Note: the PDK is modified. The flow below ran on IHP SG13G2 with a modified .lib file, in which the cells' delays, pin capacitances and power were randomly rescaled. The results are therefore not those of the original IHP SG13G2. The other PDK files (.lef, .gds, wire RC) are unchanged.

===== src/rtl/ps2_keyboard_tx.sv =====
// PS/2 device-side transmitter: buffers {break,data} bytes in a 2^FIFO_AW FIFO and sends 11-bit frames (22*CLK_HALF cycles after a 1-cycle LOAD).
// o_ready = !full; define PS2_TX_BREAK_PREFIX_EN to send a 0xF0 frame ahead of entries pushed with i_break=1.
module ps2_keyboard_tx #(
  parameter int CLK_HALF   = 8,
  parameter int GAP_CYCLES = 16,
  parameter int FIFO_AW    = 3
) (
  input  logic             i_clk,
  input  logic             i_clr_n,
  input  logic [7:0]       i_data,
  input  logic             i_break,
  input  logic             i_valid,
  output logic             o_ready,
  input  logic             i_host_inhibit,
  output logic             o_ps2_clk,
  output logic             o_ps2_data,
  output logic             o_busy,
  output logic             o_abort,
  output logic [FIFO_AW:0] o_fifo_count
);
  localparam int DEPTH = 1 << FIFO_AW;
  localparam int CMAX  = (CLK_HALF > GAP_CYCLES) ? CLK_HALF : GAP_CYCLES;
  localparam int CW    = $clog2(CMAX);
  localparam logic [CW-1:0]    HALF_LAST = CW'(CLK_HALF - 1);
  localparam logic [CW-1:0]    GAP_LAST  = CW'(GAP_CYCLES - 1);
  localparam logic [FIFO_AW:0] FULL_CNT  = {1'b1, {FIFO_AW{1'b0}}};

`ifdef PS2_TX_BREAK_PREFIX_EN
  localparam logic BRK_EN = 1'b1;
`else
  localparam logic BRK_EN = 1'b0;
`endif

  localparam logic [2:0] S_IDLE    = 3'd0;
  localparam logic [2:0] S_LOAD    = 3'd1;
  localparam logic [2:0] S_HIGH    = 3'd2;
  localparam logic [2:0] S_LOW     = 3'd3;
  localparam logic [2:0] S_GAP     = 3'd4;
  localparam logic [2:0] S_INHIBIT = 3'd5;

  logic [2:0]         r_state;
  logic [CW-1:0]      r_cnt;
  logic [3:0]         r_idx;
  logic [10:0]        r_shift;
  logic               r_abort;
  logic               r_prefix_done;
  logic [8:0]         r_mem [DEPTH];
  logic [FIFO_AW-1:0] r_wptr;
  logic [FIFO_AW-1:0] r_rptr;
  logic [FIFO_AW:0]   r_count;

  logic       w_push;
  logic       w_pop;
  logic       w_push_brk;
  logic       w_head_brk;
  logic       w_last_frame;
  logic       w_half_end;
  logic       w_abort;
  logic [8:0] w_head;
  logic [7:0] w_tx_byte;

  assign o_ready      = (r_count != FULL_CNT);
  assign w_push       = i_valid & o_ready;
  assign w_push_brk   = i_break & BRK_EN;
  assign w_head       = r_mem[r_rptr];
  assign w_head_brk   = w_head[8] & BRK_EN;
  // A break entry owns two frames; only the data frame retires it.
  assign w_last_frame = !w_head_brk || r_prefix_done;
  assign w_tx_byte    = (w_head_brk && !r_prefix_done) ? 8'hF0 : w_head[7:0];
  assign w_half_end   = (r_cnt == HALF_LAST);
  assign w_abort      = ((r_state == S_HIGH) || (r_state == S_LOW)) && i_host_inhibit && (r_idx <= 4'd9);
  assign w_pop        = (r_state == S_LOW) && w_half_end && (r_idx == 4'd10) && w_last_frame;

  assign o_ps2_clk    = (r_state != S_LOW);
  assign o_ps2_data   = ((r_state == S_HIGH) || (r_state == S_LOW)) ? r_shift[0] : 1'b1;
  assign o_busy       = (r_state != S_IDLE);
  assign o_abort      = r_abort;
  assign o_fifo_count = r_count;

  always_ff @(posedge i_clk or negedge i_clr_n) begin
    if (!i_clr_n) begin
      r_state       <= S_IDLE;
      r_cnt         <= '0;
      r_idx         <= '0;
      r_shift       <= '1;
      r_abort       <= 1'b0;
      r_prefix_done <= 1'b0;
    end else begin
      r_abort <= 1'b0;
      case (r_state)
        S_IDLE: begin
          if ((r_count != '0) && !i_host_inhibit) r_state <= S_LOAD;
        end
        S_LOAD: begin
          r_shift <= {1'b1, ~^w_tx_byte, w_tx_byte, 1'b0};
          r_idx   <= '0;
          r_cnt   <= '0;
          r_state <= S_HIGH;
        end
        S_HIGH, S_LOW: begin
          if (w_abort) begin
            r_state       <= S_INHIBIT;
            r_abort       <= 1'b1;
            r_prefix_done <= 1'b0;
            r_cnt         <= '0;
          end else if (w_half_end) begin
            r_cnt <= '0;
            if (r_state == S_HIGH) begin
              r_state <= S_LOW;
            end else if (r_idx == 4'd10) begin
              r_state       <= S_GAP;
              r_prefix_done <= !w_last_frame;
            end else begin
              r_idx   <= r_idx + 4'd1;
              r_shift <= {1'b1, r_shift[10:1]};
              r_state <= S_HIGH;
            end
          end else begin
            r_cnt <= r_cnt + 1'b1;
          end
        end
        S_GAP: begin
          if (r_cnt == GAP_LAST) begin
            r_cnt   <= '0;
            // Skip the idle cycle when more work is ready so o_busy stays high across a burst.
            r_state <= ((r_count != '0) && !i_host_inhibit) ? S_LOAD : S_IDLE;
          end else begin
            r_cnt <= r_cnt + 1'b1;
          end
        end
        S_INHIBIT: begin
          if (!i_host_inhibit) begin
            r_cnt   <= '0;
            r_state <= S_GAP;
          end
        end
        default: r_state <= S_IDLE;
      endcase
    end
  end

  always_ff @(posedge i_clk or negedge i_clr_n) begin
    if (!i_clr_n) begin
      r_wptr  <= '0;
      r_rptr  <= '0;
      r_count <= '0;
    end else begin
      if (w_push) r_wptr <= r_wptr + 1'b1;
      if (w_pop)  r_rptr <= r_rptr + 1'b1;
      case ({w_push, w_pop})
        2'b10:   r_count <= r_count + 1'b1;
        2'b01:   r_count <= r_count - 1'b1;
        default: r_count <= r_count;
      endcase
    end
  end

  always_ff @(posedge i_clk) begin
    if (w_push) r_mem[r_wptr] <= {w_push_brk, i_data};
  end

endmodule

===== config.mk =====
export PLATFORM = ihp-sg13g2
export DESIGN_NAME = ps2_keyboard_tx
export DESIGN_NICKNAME = d
export VERILOG_FILES = /design/src/rtl/ps2_keyboard_tx.sv
export SDC_FILE = /design/constraint.sdc
export NUM_CORES = 1
export LEC_CHECK = 0
export ABC_AREA = 1
export BUFFER_PORTS_ARGS = -buffer_cell sg13g2_buf_2
export CAP_MARGIN = 30
export CORE_MARGIN = 20
export CORE_UTILIZATION = 40
export DETAILED_ROUTE_END_ITERATION = 10
export GPL_ROUTABILITY_DRIVEN = 1
export LIB_FILES = /design/modified/sg13g2_stdcell_typ_1p20V_25C.lib
export PLACE_DENSITY = 0.61
export RECOVER_POWER = 100
export SETUP_SLACK_MARGIN = 0.05
export SYNTH_ARGS = -nofsm -noshare
export SYNTH_HDL_FRONTEND = slang
export SYNTH_SLANG_ARGS = --single-unit

===== constraint.sdc =====
create_clock -name i_clk -period 1.6 [get_ports i_clk]
set_input_delay 0.4 -clock i_clk [delete_from_list [all_inputs] [get_ports i_clk]]
set_output_delay 0.4 -clock i_clk [all_outputs]
set_load 0.05 [all_outputs]

===== ihp-sg13g2_excerpts/config.mk =====
# Excerpt of ihp-sg13g2/config.mk
# The design's config.mk overrides what is set with ?=.
export DONT_USE_CELLS += \
sg13g2_lgcp_1 \
sg13g2_sighold \
sg13g2_slgcp_1 \
sg13g2_dfrbp_2
export IO_PLACER_V ?= Metal2
export IO_PLACER_H ?= Metal3
export MIN_ROUTING_LAYER    ?= Metal2
export MAX_ROUTING_LAYER    ?= Metal5

===== ihp-sg13g2_excerpts/tech.lef =====
# Excerpt of ihp-sg13g2/lef/sg13g2_tech.lef
LAYER Metal1
  TYPE ROUTING ;
  DIRECTION HORIZONTAL ;
  PITCH 0.42 ;
  WIDTH 0.16 ;
END Metal1
LAYER Metal2
  TYPE ROUTING ;
  DIRECTION VERTICAL ;
  PITCH 0.48 ;
  WIDTH 0.20 ;
END Metal2
LAYER Metal3
  TYPE ROUTING ;
  DIRECTION HORIZONTAL ;
  PITCH 0.42 ;
  WIDTH 0.20 ;
END Metal3
LAYER Metal4
  TYPE ROUTING ;
  DIRECTION VERTICAL ;
  PITCH 0.48 ;
  WIDTH 0.20 ;
END Metal4
LAYER Metal5
  TYPE ROUTING ;
  DIRECTION HORIZONTAL ;
  PITCH 0.42 ;
  WIDTH 0.20 ;
END Metal5
# Excerpt of ihp-sg13g2/lef/sg13g2_stdcell.lef
SITE CoreSite
  CLASS CORE ;
  SIZE 0.48 BY 3.78 ;
END CoreSite

===== ihp-sg13g2_excerpts/setRC.tcl =====
# Excerpt of ihp-sg13g2/setRC.tcl
# Resistance in kohm and capacitance in pF, per um of wire. Final timing uses extracted values instead.
set_layer_rc -layer Metal2 -resistance 2.53519E-03 -capacitance 1.69121E-04
set_layer_rc -layer Metal3 -resistance 1.54329E-03 -capacitance 1.82832E-04
set_layer_rc -layer Metal4 -resistance 6.31424E-04 -capacitance 1.66454E-04
set_layer_rc -layer Metal5 -resistance 6.84051E-04 -capacitance 8.57431E-05
set_wire_rc -signal -resistance 2.07259E-03 -capacitance 1.73072E-04
set_wire_rc -clock -resistance 2.48603E-03 -capacitance 1.44812E-04

===== ihp-sg13g2_excerpts/modified/cells.lib =====
/* Modified .lib (not the original IHP SG13G2 values) */
/* An excerpt, not the whole library; the values are the modified ones that the flow read. Cells:
   for some kinds of gate, the type with the most instances after synthesis (run 1). It also covers
   part of the worst setup path after layout (run 1). Some of that path's arcs have their delay
   table, with only the index points near the path's slews and loads. Where several tables fit an
   arc's edges, the slowest sets its delay; tables that set no delay on this path are left out.
   Further tables are examples, with their first few index points only. Other cells, attributes and
   tables are omitted. */
/* /design/modified/sg13g2_stdcell_typ_1p20V_25C.lib (modified) */
library (sg13g2_stdcell_typ_1p20V_25C) {
  delay_model : table_lookup;
  capacitive_load_unit (1,pf);
  leakage_power_unit : "1pW";
  time_unit : "1ns";
  voltage_unit : "1V";
  nom_voltage : 1.2;
  power_lut_template (POWER_7x7ds1) {
    variable_1 : input_transition_time;
    variable_2 : total_output_net_capacitance;
  }
  lu_table_template (TIMING_DELAY_7x7ds1) {
    variable_1 : input_net_transition;
    variable_2 : total_output_net_capacitance;
  }
  power_lut_template (passive_POWER_7x1ds1) {
    variable_1 : input_transition_time;
  }
  cell (sg13g2_a21oi_1) {
    area : 9.072;
    cell_leakage_power : 248.415;
    pin (Y) {
      direction : "output";
      function : "!((A1*A2)+B1)";
      max_capacitance : 0.3;
      timing () {
        related_pin : "B1";
        timing_sense : negative_unate;
        timing_type : combinational;
        when : "(A1 * !A2)";
        cell_fall (TIMING_DELAY_7x7ds1) {
          index_1 ("0.0186, 0.0966");
          index_2 ("0.001, 0.0234");
          values ( \
            "0.0133567, 0.0446119", \
            "0.0264291, 0.0723138" \
          );
        }
      }
    }
    pin (A1) {
      direction : "input";
      capacitance : 0.00328517;
    }
    pin (A2) {
      direction : "input";
      capacitance : 0.00332394;
    }
    pin (B1) {
      direction : "input";
      capacitance : 0.00313734;
    }
  }
  cell (sg13g2_and2_1) {
    area : 9.072;
    cell_leakage_power : 363.29;
    pin (X) {
      direction : "output";
      function : "(A*B)";
      max_capacitance : 0.3;
      timing () {
        related_pin : "A";
        timing_sense : positive_unate;
        timing_type : combinational;
        cell_rise (TIMING_DELAY_7x7ds1) {
          index_1 ("0.0186, 0.0966, 0.174");
          index_2 ("0.001, 0.0234, 0.039");
          values ( \
            "0.0742532, 0.151292, 0.200239", \
            "0.110306, 0.188434, 0.237297", \
            "0.133964, 0.213018, 0.262134" \
          );
        }
      }
    }
    pin (A) {
      direction : "input";
      capacitance : 0.0029748;
    }
    pin (B) {
      direction : "input";
      capacitance : 0.00296726;
    }
  }
  cell (sg13g2_buf_1) {
    area : 7.2576;
    pin (X) {
      direction : "output";
      function : "A";
      max_capacitance : 0.3;
      timing () {
        related_pin : "A";
        timing_sense : positive_unate;
        timing_type : combinational;
        cell_rise (TIMING_DELAY_7x7ds1) {
          index_1 ("0.0186, 0.0966, 0.174, 0.3294");
          index_2 ("0.001, 0.0234, 0.039, 0.0648");
          values ( \
            "0.053677, 0.12454, 0.171602, 0.249285", \
            "0.0896122, 0.161166, 0.208305, 0.285865", \
            "0.112091, 0.184441, 0.23149, 0.309181", \
            "0.143541, 0.21892, 0.265881, 0.343221" \
          );
        }
      }
    }
    pin (A) {
      direction : "input";
      capacitance : 0.00251236;
    }
  }
  cell (sg13g2_buf_8) {
    area : 23.5872;
    cell_leakage_power : 955.912;
    pin (X) {
      direction : "output";
      function : "A";
      max_capacitance : 2.4;
    }
    pin (A) {
      direction : "input";
      capacitance : 0.00950802;
    }
  }
  cell (sg13g2_dfrbpq_1) {
    area : 48.9888;
    cell_leakage_power : 1266.08;
    pin (Q) {
      direction : "output";
      function : "IQ";
      max_capacitance : 0.3;
      timing () {
        related_pin : "CLK";
        timing_sense : non_unate;
        timing_type : rising_edge;
        cell_rise (TIMING_DELAY_7x7ds1) {
          index_1 ("0.0186, 0.0966");
          index_2 ("0.039, 0.0648, 0.108");
          values ( \
            "0.158923, 0.202045, 0.27377", \
            "0.18188, 0.224788, 0.29656" \
          );
        }
      }
    }
    pin (CLK) {
      direction : "input";
      capacitance : 0.0026035;
      internal_power () {
        rise_power (passive_POWER_7x1ds1) {
          index_1 ("0.0186, 0.0966");
          values ( \
            "0.0114887, 0.0110869" \
          );
        }
      }
    }
    pin (D) {
      direction : "input";
      capacitance : 0.00133444;
    }
    pin (RESET_B) {
      direction : "input";
      capacitance : 0.00478146;
    }
    ff (IQ,IQN) {
      clear : "RESET_B'";
      clocked_on : "CLK";
      next_state : "D";
    }
  }
  cell (sg13g2_inv_1) {
    area : 5.4432;
    cell_leakage_power : 105.845;
    pin (Y) {
      direction : "output";
      function : "!(A)";
      max_capacitance : 0.3;
      timing () {
        related_pin : "A";
        timing_sense : negative_unate;
        timing_type : combinational;
        cell_rise (TIMING_DELAY_7x7ds1) {
          index_1 ("0.0186, 0.0966, 0.174");
          index_2 ("0.001, 0.0234");
          values ( \
            "0.0150122, 0.0619747", \
            "0.0290784, 0.0929867", \
            "0.0361053, 0.117552" \
          );
        }
      }
    }
    pin (A) {
      direction : "input";
      capacitance : 0.00338359;
    }
  }
  cell (sg13g2_mux2_1) {
    area : 18.144;
    cell_leakage_power : 381.825;
    pin (X) {
      direction : "output";
      function : "(!S*A0)+(S*A1)";
      max_capacitance : 0.3;
      timing () {
        related_pin : "A0";
        timing_sense : positive_unate;
        timing_type : combinational;
        cell_rise (TIMING_DELAY_7x7ds1) {
          index_1 ("0.0186, 0.0966");
          index_2 ("0.001, 0.0234, 0.039");
          values ( \
            "0.0552114, 0.104564, 0.135585", \
            "0.0800298, 0.129615, 0.160704" \
          );
        }
      }
    }
    pin (A0) {
      direction : "input";
      capacitance : 0.00367033;
    }
    pin (A1) {
      direction : "input";
      capacitance : 0.00380769;
    }
    pin (S) {
      direction : "input";
      capacitance : 0.00666641;
    }
  }
  cell (sg13g2_nand2_1) {
    area : 7.2576;
    cell_leakage_power : 141.367;
    pin (Y) {
      direction : "output";
      function : "!(A*B)";
      max_capacitance : 0.3;
      timing () {
        related_pin : "A";
        timing_sense : negative_unate;
        timing_type : combinational;
        cell_rise (TIMING_DELAY_7x7ds1) {
          index_1 ("0.0186, 0.0966");
          index_2 ("0.001, 0.0234");
          values ( \
            "0.0165841, 0.063408", \
            "0.0319051, 0.0945445" \
          );
        }
      }
      internal_power () {
        related_pin : "B";
        rise_power (POWER_7x7ds1) {
          index_1 ("0.0186, 0.0966, 0.174");
          index_2 ("0.001, 0.0234, 0.039");
          values ( \
            "0.00186061, 0.00200133, 0.00197779", \
            "0.0017151, 0.00187149, 0.00187645", \
            "0.00182606, 0.00181267, 0.00184806" \
          );
        }
      }
    }
    pin (A) {
      direction : "input";
      capacitance : 0.00251076;
    }
    pin (B) {
      direction : "input";
      capacitance : 0.00259096;
    }
  }
  cell (sg13g2_nand2b_1) {
    area : 9.072;
    pin (Y) {
      direction : "output";
      function : "!(!A_N*B)";
      max_capacitance : 0.3;
      timing () {
        related_pin : "A_N";
        timing_sense : positive_unate;
        timing_type : combinational;
        cell_rise (TIMING_DELAY_7x7ds1) {
          index_1 ("0.0186, 0.0966");
          index_2 ("0.001, 0.0234");
          values ( \
            "0.0380256, 0.085821", \
            "0.062372, 0.110584" \
          );
        }
      }
      timing () {
        related_pin : "B";
        timing_sense : negative_unate;
        timing_type : combinational;
        cell_rise (TIMING_DELAY_7x7ds1) {
          index_1 ("0.0186, 0.0966, 0.174");
          index_2 ("0.001, 0.0234, 0.039");
          values ( \
            "0.0190944, 0.0660557, 0.097755", \
            "0.0382076, 0.0976944, 0.130182", \
            "0.0483064, 0.12299, 0.159102" \
          );
        }
      }
    }
    pin (A_N) {
      direction : "input";
      capacitance : 0.0019507;
    }
    pin (B) {
      direction : "input";
      capacitance : 0.00263207;
    }
  }
  cell (sg13g2_nor2_1) {
    area : 7.2576;
    cell_leakage_power : 102.825;
    pin (Y) {
      direction : "output";
      function : "!(A+B)";
      max_capacitance : 0.3;
      timing () {
        related_pin : "A";
        timing_sense : negative_unate;
        timing_type : combinational;
        cell_rise (TIMING_DELAY_7x7ds1) {
          index_1 ("0.0186, 0.0966, 0.174");
          index_2 ("0.001, 0.0234, 0.039");
          values ( \
            "0.0411089, 0.169459, 0.257442", \
            "0.0642984, 0.199959, 0.288239", \
            "0.0768986, 0.226572, 0.315977" \
          );
        }
      }
    }
    pin (A) {
      direction : "input";
      capacitance : 0.00322312;
    }
    pin (B) {
      direction : "input";
      capacitance : 0.0030942;
    }
  }
  cell (sg13g2_o21ai_1) {
    area : 9.072;
    cell_leakage_power : 265.944;
    pin (Y) {
      direction : "output";
      function : "!((A1+A2)*B1)";
      max_capacitance : 0.3;
      timing () {
        related_pin : "A1";
        timing_sense : negative_unate;
        timing_type : combinational;
        cell_rise (TIMING_DELAY_7x7ds1) {
          index_1 ("0.0186, 0.0966");
          index_2 ("0.001, 0.0234, 0.039");
          values ( \
            "0.0594889, 0.199028, 0.294576", \
            "0.08486, 0.227868, 0.323668" \
          );
        }
      }
      internal_power () {
        related_pin : "B1";
        rise_power (POWER_7x7ds1) {
          index_1 ("0.0186, 0.0966");
          index_2 ("0.001, 0.0234");
          values ( \
            "0.00153626, 0.00200214", \
            "0.00139714, 0.00178803" \
          );
        }
      }
    }
    pin (A1) {
      direction : "input";
      capacitance : 0.00306811;
    }
    pin (A2) {
      direction : "input";
      capacitance : 0.00303995;
    }
    pin (B1) {
      direction : "input";
      capacitance : 0.00292076;
    }
  }
  cell (sg13g2_tiehi) {
    area : 7.2576;
    cell_leakage_power : 103.358;
    pin (L_HI) {
      direction : "output";
      function : "1";
    }
  }
  cell (sg13g2_xnor2_1) {
    area : 14.5152;
    cell_leakage_power : 235.668;
    pin (Y) {
      direction : "output";
      function : "!(A^B)";
      max_capacitance : 0.3;
      timing () {
        related_pin : "A";
        timing_sense : non_unate;
        timing_type : combinational;
        cell_rise (TIMING_DELAY_7x7ds1) {
          index_1 ("0.0186, 0.0966");
          index_2 ("0.001, 0.0234");
          values ( \
            "0.041341, 0.141675", \
            "0.0622727, 0.166123" \
          );
        }
      }
    }
    pin (A) {
      direction : "input";
      capacitance : 0.00713967;
    }
    pin (B) {
      direction : "input";
      capacitance : 0.00646215;
    }
  }
}

# results with the modified .lib
Cells and area after synthesis (run 1), for the excerpt's cell types
instances and area
  cell type         count  area of all instances (µm²)
  nand2_1           173    1,255.6
  dfrbpq_1          96     4,702.9
  o21ai_1           83     753.0
  inv_1             77     419.1
  a21oi_1           33     299.4
  nand2b_1          28     254.0
  buf_8             11     259.5
  xnor2_1           8      116.1
  nor2_1            4      29.0
  mux2_1            1      18.1
  and2_1            1      9.1
  tiehi             1      7.3
  other types (13)  103    1,068.3
  total             619    9,191.3

Slew, load and delay along the final worst setup path (run 1)
Extracted parasitics: loads include the wires, and delays are computed at the effective capacitance, not at the whole load.

launch
  path type = reg-to-reg
  clock arrival at the launching flip-flop = 0.3392 ns

arc by arc
  cell type  timing arc  transitions  input wire delay (ns)  input transition (ns)  output load (pF)  cell delay (ns)  output arrival (ns)
  dfrbpq_1   CLK->Q      rise->rise   0.0000                 0.0321                 0.0430            0.1687           0.5080
  buf_1      A->X        rise->rise   0.0009                 0.1075                 0.0151            0.1379           0.6468
  buf_1      A->X        rise->rise   0.0001                 0.0766                 0.0538            0.2430           0.8899
  buf_1      A->X        rise->rise   0.0008                 0.2416                 0.0391            0.2461           1.1368
  nand3_1    A->Y        rise->fall   0.0009                 0.1783                 0.0038            0.0782           1.2159
  inv_1      A->Y        fall->rise   0.0000                 0.0591                 0.0043            0.0305           1.2464
  a21oi_1    B1->Y       rise->fall   0.0000                 0.0239                 0.0056            0.0208           1.2672
  nand2b_1   B->Y        fall->rise   0.0001                 0.0330                 0.0038            0.0288           1.2961
  nand2_1    B->Y        rise->fall   0.0000                 0.0234                 0.0207            0.0868           1.3829
  inv_1      A->Y        fall->rise   0.0004                 0.0922                 0.0059            0.0420           1.4253
  nand2_1    A->Y        rise->fall   0.0000                 0.0325                 0.0038            0.0339           1.4592
  nand2_1    A->Y        fall->rise   0.0000                 0.0260                 0.0049            0.0263           1.4856
  nand2_1    B->Y        rise->fall   0.0001                 0.0242                 0.0032            0.0335           1.5192
  nand2_1    A->Y        fall->rise   0.0000                 0.0220                 0.0101            0.0365           1.5556
  nand2b_1   A_N->Y      rise->rise   0.0001                 0.0389                 0.0033            0.0493           1.6050
  nand2_1    B->Y        rise->fall   0.0000                 0.0195                 0.0044            0.0361           1.6412
  nand2_1    A->Y        fall->rise   0.0000                 0.0290                 0.0019            0.0205           1.6617

at the end point
  arrival time = 1.6617 ns
  required time = 1.8727 ns
  setup slack = 0.2110 ns

# results with the modified .lib
==> results.cfg, run 1 <==
[global_route]
busiest_layer = Metal2
metal3_usage = 0.101
grt_use_total = 0.0612
grt_max_degree = 17
grt_overflow = 0
grt_pass1_wl_um = 25800
grt_pass1_vias = 4186
antenna_found_initial = 0
metal2_usage = 0.150
grtUsagemetal4 = 0

[setup_path]
crit_required_ns = 1.87
critPathKind = register to register
cp-end-kind = register
cp-start-kind = register
r2r-start = r_rptr[0]
crit_path_start = r_rptr[0]
cp.arrival_ns = 1.66
critPathMaxFanout = 8

[yosys]
netlist_instances = 619
synth_flop_cell = dfrbpq_1
seq_area_frac_synth = 0.512
yosysTopAreaCell = dfrbpq_1
yosys-top-cells-count = nand2_1, dfrbpq_1, o21ai_1
yosysTopAreaCellShare = 0.512
ys_types = 25
syn_area_mm2 = 0.00919
synthTopCellsByArea = dfrbpq_1, nand2_1, o21ai_1
yosysWarnings = 1
synth.most_common_cell = nand2_1
synth-seq-cells = 96
syn_area_per_cell_um2 = 14.8

[power]
p_leak_nw = 1430
p_int_mw = 6.90
combPwrFrac = 0.210
switching_power_mw = 2.34
power.total_mw = 9.24
clockPowerShare = 0.223
p_seq_frac = 0.567
power_density_mw_per_mm2 = 890
switching_share = 0.253
ir_worst_vdd_mv = 35.8

[clocking]
cts_buffers = 17
hold_buffers = 0
ctsResizeCount = 0
clk_pin_slew_ns = 0.03
h-tree-depth = 4
clock_latency_ns = 0.34
cts_sinks = 96
tritoncts = done
cts_max_path_buffers = 2
cts_root_buf = buf_8
post-cts-setup-buffers = 0

[placed_design]
dp_cells = 723
dpl.hpwl_um = 11900
dp_slack_ns = 0.256
postPlaceCellArea_mm2 = 0.00974
io_buffers = 20
place.gp.congestion = 0.473

[cells_and_area]
drive_gt1_frac = 0.0527
area_growth_pct = 13.0
final_area_mm2 = 0.0104
nNetsFinal = 755
antenna_cells = 0
fill_cells = 1348
fin_cells = 740
final_util = 0.466

[sta]
period_needed_ns = 1.39
hold_slack_ns = 0.180
hold_violations = 0
drv_slew = 0
skew_ns = 0.00295
setup_ws_ns = 0.211
tightest_slew_ns = 0.247
min_period_over_period = 0.868
finalSetupViolCount = 0
fmax_mhz = 720
drv_fanout = 1
rsz0062_at_grt = false
maxSlewHeadroom = 0.901
setup_tns_ns = 0

[floorplan]
die_w_um = 192
core-area_mm2 = 0.0223
ios = 22
die-height_um = 192
n_tap_cell = 0
num_rows = 39
start_util = 0.412
die-area_mm2 = 0.0367

[route]
viasPerCell = 5.57
vias = 4125
drc_errors = 0
avgRoutedWirePerCell_um = 21.2
ant_nets = 0
first_pass_iters = 4
wl_um = 15700
dr.first_iter.drc_count = 228

[status]
outcome = finished with violations
violations = fanout limit

[min_path]
hp-start = r_shift[0]
hold_path.class = register to register

[run]
maxCapViolations = 0
[layer usage]
| layer | wire length (um) | part of all wire |
|---|---|---|
| Metal5 | 0 | 0 |
| Metal2 | 8190 | 0.52 |
| Metal4 | 423 | 0.027 |
| Metal3 | 7060 | 0.45 |
[critical path, stage by stage, from the launching register on]
cell and delay (ns):
dfrbpq_1 0.17, buf_1 0.14, buf_1 0.24, buf_1 0.25, nand3_1 0.08, inv_1 0.03
a21oi_1 0.02, nand2b_1 0.03, nand2_1 0.09, inv_1 0.04, nand2_1 0.03, nand2_1 0.03
nand2_1 0.03, nand2_1 0.04, nand2b_1 0.05, nand2_1 0.04, nand2_1 0.02
[registers in the layout, indices dropped and copies added (netlist names)]
register	cells
r_idx	4
r_rptr	3
r_mem	64
o_abort	1
r_cnt	4
r_state	3
o_fifo_count	4
r_shift	10
r_wptr	3
[power by group through the flow]
stage | logic [mW] | clock network, mW | registers (mW)
2_1_floorplan | 1.49 | 0 | 5.26
3_3_place_gp | 1.93 | 0 | 5.26
3_5_place_dp | 2.01 | 0 | 5.29
4_1_cts | 2.02 | 2.09 | 5.26
5_1_grt | 2.25 | 2.18 | 5.32
6_report | 1.94 | 2.06 | 5.24
[final cells by class]
class | instances | area, um2 | area share
tie cells | 64 | 464 | 0.0447
flip-flops and latches | 96 | 4700 | 0.453
clock buffers | 17 | 749 | 0.0722
inverters | 89 | 512 | 0.0493
repair buffers | 63 | 486 | 0.0468
multi-input cells | 411 | 3470 | 0.334
[layout by cell type (no fill, tap or decap), types with 6 or more instances in the layout]
cell and instances:
xnor2_1 8, o21ai_1 83, tiehi 64, buf_1 50
dfrbpq_1 96, a21oi_1 33, a22oi_1 11, nand2b_1 28
buf_16 16, nor2_1 6, buf_2 12, nand2_1 190
nand3_1 38, inv_1 84
[logic make-up after synthesis]
family,after synthesis,share of synthesized area
compound gates,128,0.129
xor+xnor,8,0.0126
buf+inv,111,0.102
flops,96,0.512
mux,1,0.00197
other cells,1,0.000790
simple gates,274,0.242
[worst paths after layout]
check | to | slack (ns) | cells after the start
worst max register to register | r_shift[9] | 0.21 | 16
worst max-delay path | r_shift[9] | 0.21 | 16
max in group asynchronous | r_wptr[2] | 0.96 | 2
worst min-delay path | r_shift[0] | 0.18 | 2
min in group asynchronous | r_cnt[0] | 0.35 | 1
worst min register to register | r_shift[0] | 0.18 | 2
Note: power is estimated with default switching activity, not from simulation.
==> inputs of run 2 (changes only) <==
- ABC_CLOCK_PERIOD_IN_PS: unset -> 1600
- CELL_PAD_IN_SITES_DETAIL_PLACEMENT: unset -> 1
- CELL_PAD_IN_SITES_GLOBAL_PLACEMENT: unset -> 1
- PLACE_DENSITY: 0.61 -> 0.73
# results with the modified .lib
==> run 2 against run 1 <==
  * The flow still finishes with violations (fanout limit)
  * Largest power group unchanged
  * Fmax is 7.0% higher
  * Sequential cell count stayed put
  * Clock skew grew 0.0033 ns
  * Cell count is 0.41% lower
  * Critical path type is now register to output port
  * Global-route usage up 0.54 points
  * Via count increased by 0.92%
  * Sequential share of layout area is 0.071 points higher
  * Routed wire length rose by 11%
  * Die area is the same
  * Combinational power up 4%
==> results.cfg, run 2 (synthesis results as in run 1) <==
[clocking]
clock_latency_ns = 0.34
h-tree-depth = 4
post-cts-setup-buffers = 0
hold_buffers = 0
cts_sinks = 96
cts_root_buf = buf_8
cts_buffers = 17
cts_max_path_buffers = 2
ctsResizeCount = 0
clk_pin_slew_ns = 0.03
tritoncts = done

[setup_path]
r2r.worst_path.cells = 16
critPathMaxFanout = 7
cp-end-kind = output port
cp.arrival_ns = 0.90
r2r_slack_ns = 0.37
crit_required_ns = 1.20
crit_path_start = r_state[0]
cpPeakStageDelay_ns = 0.21
crit_slowest_cell = buf_1
cp-start-kind = register
r2r-end = r_shift[9]
path_delay_family = buffers and inverters
path_cells = nor2_1, nand2_1, buf_1
r2r-start = r_rptr[0]
critPathKind = register to output port
cp.buffers_inverters = 1

[global_route]
grt_overflow = 0
grt_use_total = 0.0667
grt_pass1_vias = 4400
grt_pass1_wl_um = 27900
antenna_found_initial = 0
grt_max_degree = 17

[floorplan]
core-area_mm2 = 0.0223
num_rows = 39
die-height_um = 192
die-area_mm2 = 0.0367
n_tap_cell = 0
start_util = 0.412
ios = 22
die_w_um = 192

[cells_and_area]
antenna_cells = 0
final_area_mm2 = 0.0104
area_growth_pct = 12.8
fill_cells = 1604
largest_register_ffs = 64
nNetsFinal = 752
largest_register = r_mem
layout_common_cells = nand2_1, dfrbpq_1, inv_1, o21ai_1, tiehi
drive_gt1_frac = 0.0543
top_regs = r_mem: 64 flops, r_shift: 10 flops
final_common_cell = nand2_1

[route]
ant_nets = 0
first_pass_iters = 4
metal4_length_um = 289
metal3_length_um = 7040
routedLengthmetal2_um = 9980
viasPerCell = 5.65
dr.first_iter.drc_count = 151
drc_errors = 0
top_layer_used = Metal4
vias = 4163
avgRoutedWirePerCell_um = 23.5
wl_um = 17300

[placed_design]
postPlaceCellArea_mm2 = 0.00972
dpl.hpwl_um = 13300
io_buffers = 20
place.gp.congestion = 0.470

[sta]
fmax_mhz = 770
setup_tns_ns = 0
period_needed_ns = 1.30
min_period_over_period = 0.811
drv_slew = 0
drv_fanout = 1
hold_violations = 0
maxSlewHeadroom = 0.894
finalSetupViolCount = 0
tightest_slew_ns = 0.265
rsz0062_at_grt = false
skew_ns = 0.00628

[power]
ir_worst_vdd_mv = 8.95
power.total_mw = 9.34
power_density_mw_per_mm2 = 901
p_leak_nw = 1310

[min_path]
whs_path_depth = 1
hp-start = r_idx[2]
whs_endpoint = r_idx[2]
hold_path.class = register to register

[status]
outcome = finished with violations
violations = fanout limit

[run]
maxCapViolations = 0
run 2: cell count changes in the layout (fill, tap and decap cells not counted):
cell | previous run | this run
inv_2 | 2 | 3
nand2_1 | 190 | 188
buf_1 | 50 | 49
nand2_2 | 4 | 6
buf_2 | 12 | 10
inv_1 | 84 | 83
run 2: worst reg2reg max path: stages, from the launching register on:
cell and delay, ns:
dfrbpq_1 0.15, buf_1 0.19, inv_8 0.04, buf_1 0.19, nand3_1 0.08, nand2_1 0.03
nand2b_1 0.05, nand2_1 0.12, inv_1 0.05, nand2_1 0.04, nand2_1 0.03, nand2_1 0.04
nand2_1 0.04, inv_1 0.02, nand2b_1 0.02, nand2_1 0.04, nand2_1 0.02
run 2: worst max path at each step:
stage | endpoint | slack [ns] | cells after the start
finish | o_busy | 0.30 | 3
global route | o_busy | 0.21 | 3
CTS | o_busy | 0.31 | 3
detailed placement | r_shift[6] | 0.35 | 12
global placement | r_shift[6] | 0.37 | 12
floorplan | r_shift[6] | 0.67 | 11
run 2: through the flow:
step	std cells	setup slack (ns)	hold WS [ns]	utilization
finish	737	0.302	0.173	0.465
global route	737	0.211	0.188	0.465
CTS	737	0.313	0.177	0.470
detailed placement	720	0.345	0.172	0.436
global placement	720	0.372	0.166	0.436
floorplan	682	0.665	0.151	-
run 2: routing by layer:
layer   global-route usage  up-vias
Metal5                   0        -
Metal4                   0        0
Metal3              0.0982       46
Metal2               0.178     1895
Metal1                   -     2222
run 2: final cells by class:
| type | count | area [um2] | share of cell area |
|---|---|---|---|
| multi-input cells | 411 | 3480 | 0.335 |
| inverters | 89 | 513 | 0.0495 |
| clock buffers | 17 | 749 | 0.0723 |
| tie cells | 64 | 464 | 0.0448 |
| repair buffers | 60 | 461 | 0.0444 |
| flip-flops and latches | 96 | 4700 | 0.454 |
run 2: report_power, final:
part	switching, mW	internal (mW)
combinational	1.32	0.690
sequential	0.385	4.87
clock	0.728	1.34
==> inputs of run 3 (changes only) <==
- ABC_CLOCK_PERIOD_IN_PS: 1600 -> 1100
- PLACE_DENSITY: 0.73 -> 0.76
- clock period: 1.6 -> 1.1 ns (I/O delays scaled with it)
# results with the modified .lib
==> run 3 against run 2 <==
  * The flow still finishes with violations (fanout limit)
  * Sequential cell count unchanged
  * Sequential share of layout area decreased by 2.0 points
  * First-iteration DRC count up 48%
  * Critical path depth rose by 2
  * Sequential power rose by 46%
  * Routed wire length grew 6.0%
  * Via count up 3.4%
  * Die area unchanged
  * Combinational power grew 70%
  * Global-route usage up 0.32 points
  * Clock power up 45%
  * Cell area up 5.0%
  * Highest routed layer unchanged
==> results.cfg, run 3 (synthesis results as in run 1) <==
[status]
outcome = finished with violations
violations = fanout limit

[sta]
drv_slew = 0
skew_ns = 0.00883
finalSetupViolCount = 0
drv_fanout = 1
min_period_over_period = 0.951
setup_ws_ns = 0.0539
rsz0062_at_grt = true
tightest_slew_ns = 0.254
period_needed_ns = 1.05
fmax_mhz = 956
maxSlewHeadroom = 0.899
hold_violations = 0

[cells_and_area]
largest_register_ffs = 64
final_util = 0.488
largest_register = r_mem
fin_cells = 761
final_area_mm2 = 0.0109
final_common_cell = nand2_1
antenna_cells = 0
layout_common_cells = nand2_1, dfrbpq_1, o21ai_1
drive_gt1_frac = 0.141
area_growth_pct = 18.4
top_regs = r_mem: 64 flops, r_shift: 10 flops
fill_cells = 1604
nNetsFinal = 776

[floorplan]
die_w_um = 192
num_rows = 39
start_util = 0.412
die-area_mm2 = 0.0367
core-area_mm2 = 0.0223
ios = 22
n_tap_cell = 0
die-height_um = 192

[route]
wl_um = 18400
ant_nets = 0
vias = 4303
drc_errors = 0
dr.first_iter.drc_count = 223
viasPerCell = 5.65
avgRoutedWirePerCell_um = 24.1
first_pass_iters = 4
metal3_length_um = 7140
routedLengthmetal2_um = 10700
metal4_length_um = 535

[power]
combPwrFrac = 0.242
switching_share = 0.267
clockPowerShare = 0.213
p_seq_frac = 0.545
p_int_mw = 10.3
p_leak_nw = 1250
ir_worst_vdd_mv = 19.0
power_density_mw_per_mm2 = 1300
switching_power_mw = 3.77

[clocking]
clock_latency_ns = 0.35
cts_sinks = 96
clk_pin_slew_ns = 0.03
cts_max_path_buffers = 2
cts_buffers = 17
cts_root_buf = buf_8
h-tree-depth = 4
tritoncts = done

[setup_path]
crit_required_ns = 0.82
path_cells = inv_2, nand3_1, inv_1, nand2_2, buf_8
cp-end-kind = output port
critPathMaxFanout = 3
critPathKind = register to output port
cpPeakStageDelay_ns = 0.11
cp-start-kind = register
crit_slowest_cell = dfrbpq_2
cp.arrival_ns = 0.77

[global_route]
antenna_found_initial = 0
grt_overflow = 0
grt_max_degree = 17
grt_pass1_wl_um = 29100
grt_use_total = 0.0699
grt_pass1_vias = 4491

[placed_design]
postPlaceCellArea_mm2 = 0.00980
dpl.hpwl_um = 13500
dp_cells = 721
dp_slack_ns = 0.0454
io_buffers = 20
place.gp.congestion = 0.474

[min_path]
hold_path.class = input pin to register

[run]
maxCapViolations = 0
==> run 3: cell types whose count changed in the layout (fill, tap and decap cells not counted), sizes merged <==
cell and change:
buf +24
==> run 3: final timing paths <==
path                            startpoint  slack (ns)               to  depth (start not counted)
min in group asynchronous          i_clr_n        0.14  o_fifo_count[3]                          1
max                        o_fifo_count[0]        0.05          o_ready                          5
max reg2reg                       r_cnt[0]        0.07  o_fifo_count[2]                         10
min                                i_valid        0.11        r_wptr[0]                          4
max in group asynchronous          i_clr_n        0.65          o_abort                          2
min reg2reg                       r_idx[2]        0.17         r_idx[2]                          1
==> run 3: layer usage <==
metal	up-vias	GRT usage	share of wire
Metal5	-	0	0
Metal1	2270	-	-
Metal4	0	0.00160	0.029
Metal2	1949	0.188	0.58
Metal3	84	0.100	0.39
==> run 3: worst max-delay path: cells and delay by family, from the launching register on <==
family / cells / cell delay, ns
buffers and inverters: 3 / 0.17
DFF: 1 / 0.11
and+or+nand+nor: 2 / 0.13
==> run 3: layout make-up <==
class	instances	area [um2]	area share
multi-input combinational	411	3560	0.327
sequential	96	4720	0.433
tie	64	464	0.0427
inverter	89	541	0.0497
clock buffer	17	749	0.0689
timing repair buffer	84	849	0.0780
==> run 3: through the flow <==
| step | total power [mW] | TNS [ns] | hold WS [ns] |
|---|---|---|---|
| 2_1_floorplan | 9.82 | 0 | 0.151 |
| 3_3_place_gp | 10.5 | 0 | 0.165 |
| 3_5_place_dp | 10.8 | 0 | 0.168 |
| 4_1_cts | 14.0 | 0 | 0.0817 |
| 5_1_grt | 14.9 | -0.131 | 0.0741 |
| 6_report | 14.1 | 0 | 0.114 |
==> run 3: power groups by stage <==
stage | sequential (mW) | clock [mW] | combinational [mW]
2_1_floorplan | 7.66 | 0 | 2.16
3_3_place_gp | 7.66 | 0 | 2.85
3_5_place_dp | 7.72 | 0 | 3.04
4_1_cts | 7.70 | 3.08 | 3.23
5_1_grt | 7.81 | 3.20 | 3.90
6_report | 7.69 | 3.01 | 3.42
==> run 3: repair_timing <==
| action | 4_1_cts | 5_1_grt |
|---|---|---|
| pin swaps | 2 | 7 |
| endpoints found under the setup margin | 5 | 45 |
| hold buffers | 0 | 0 |
| setup buffers | 9 | 15 |
| gates resized for setup | 21 | 29 |
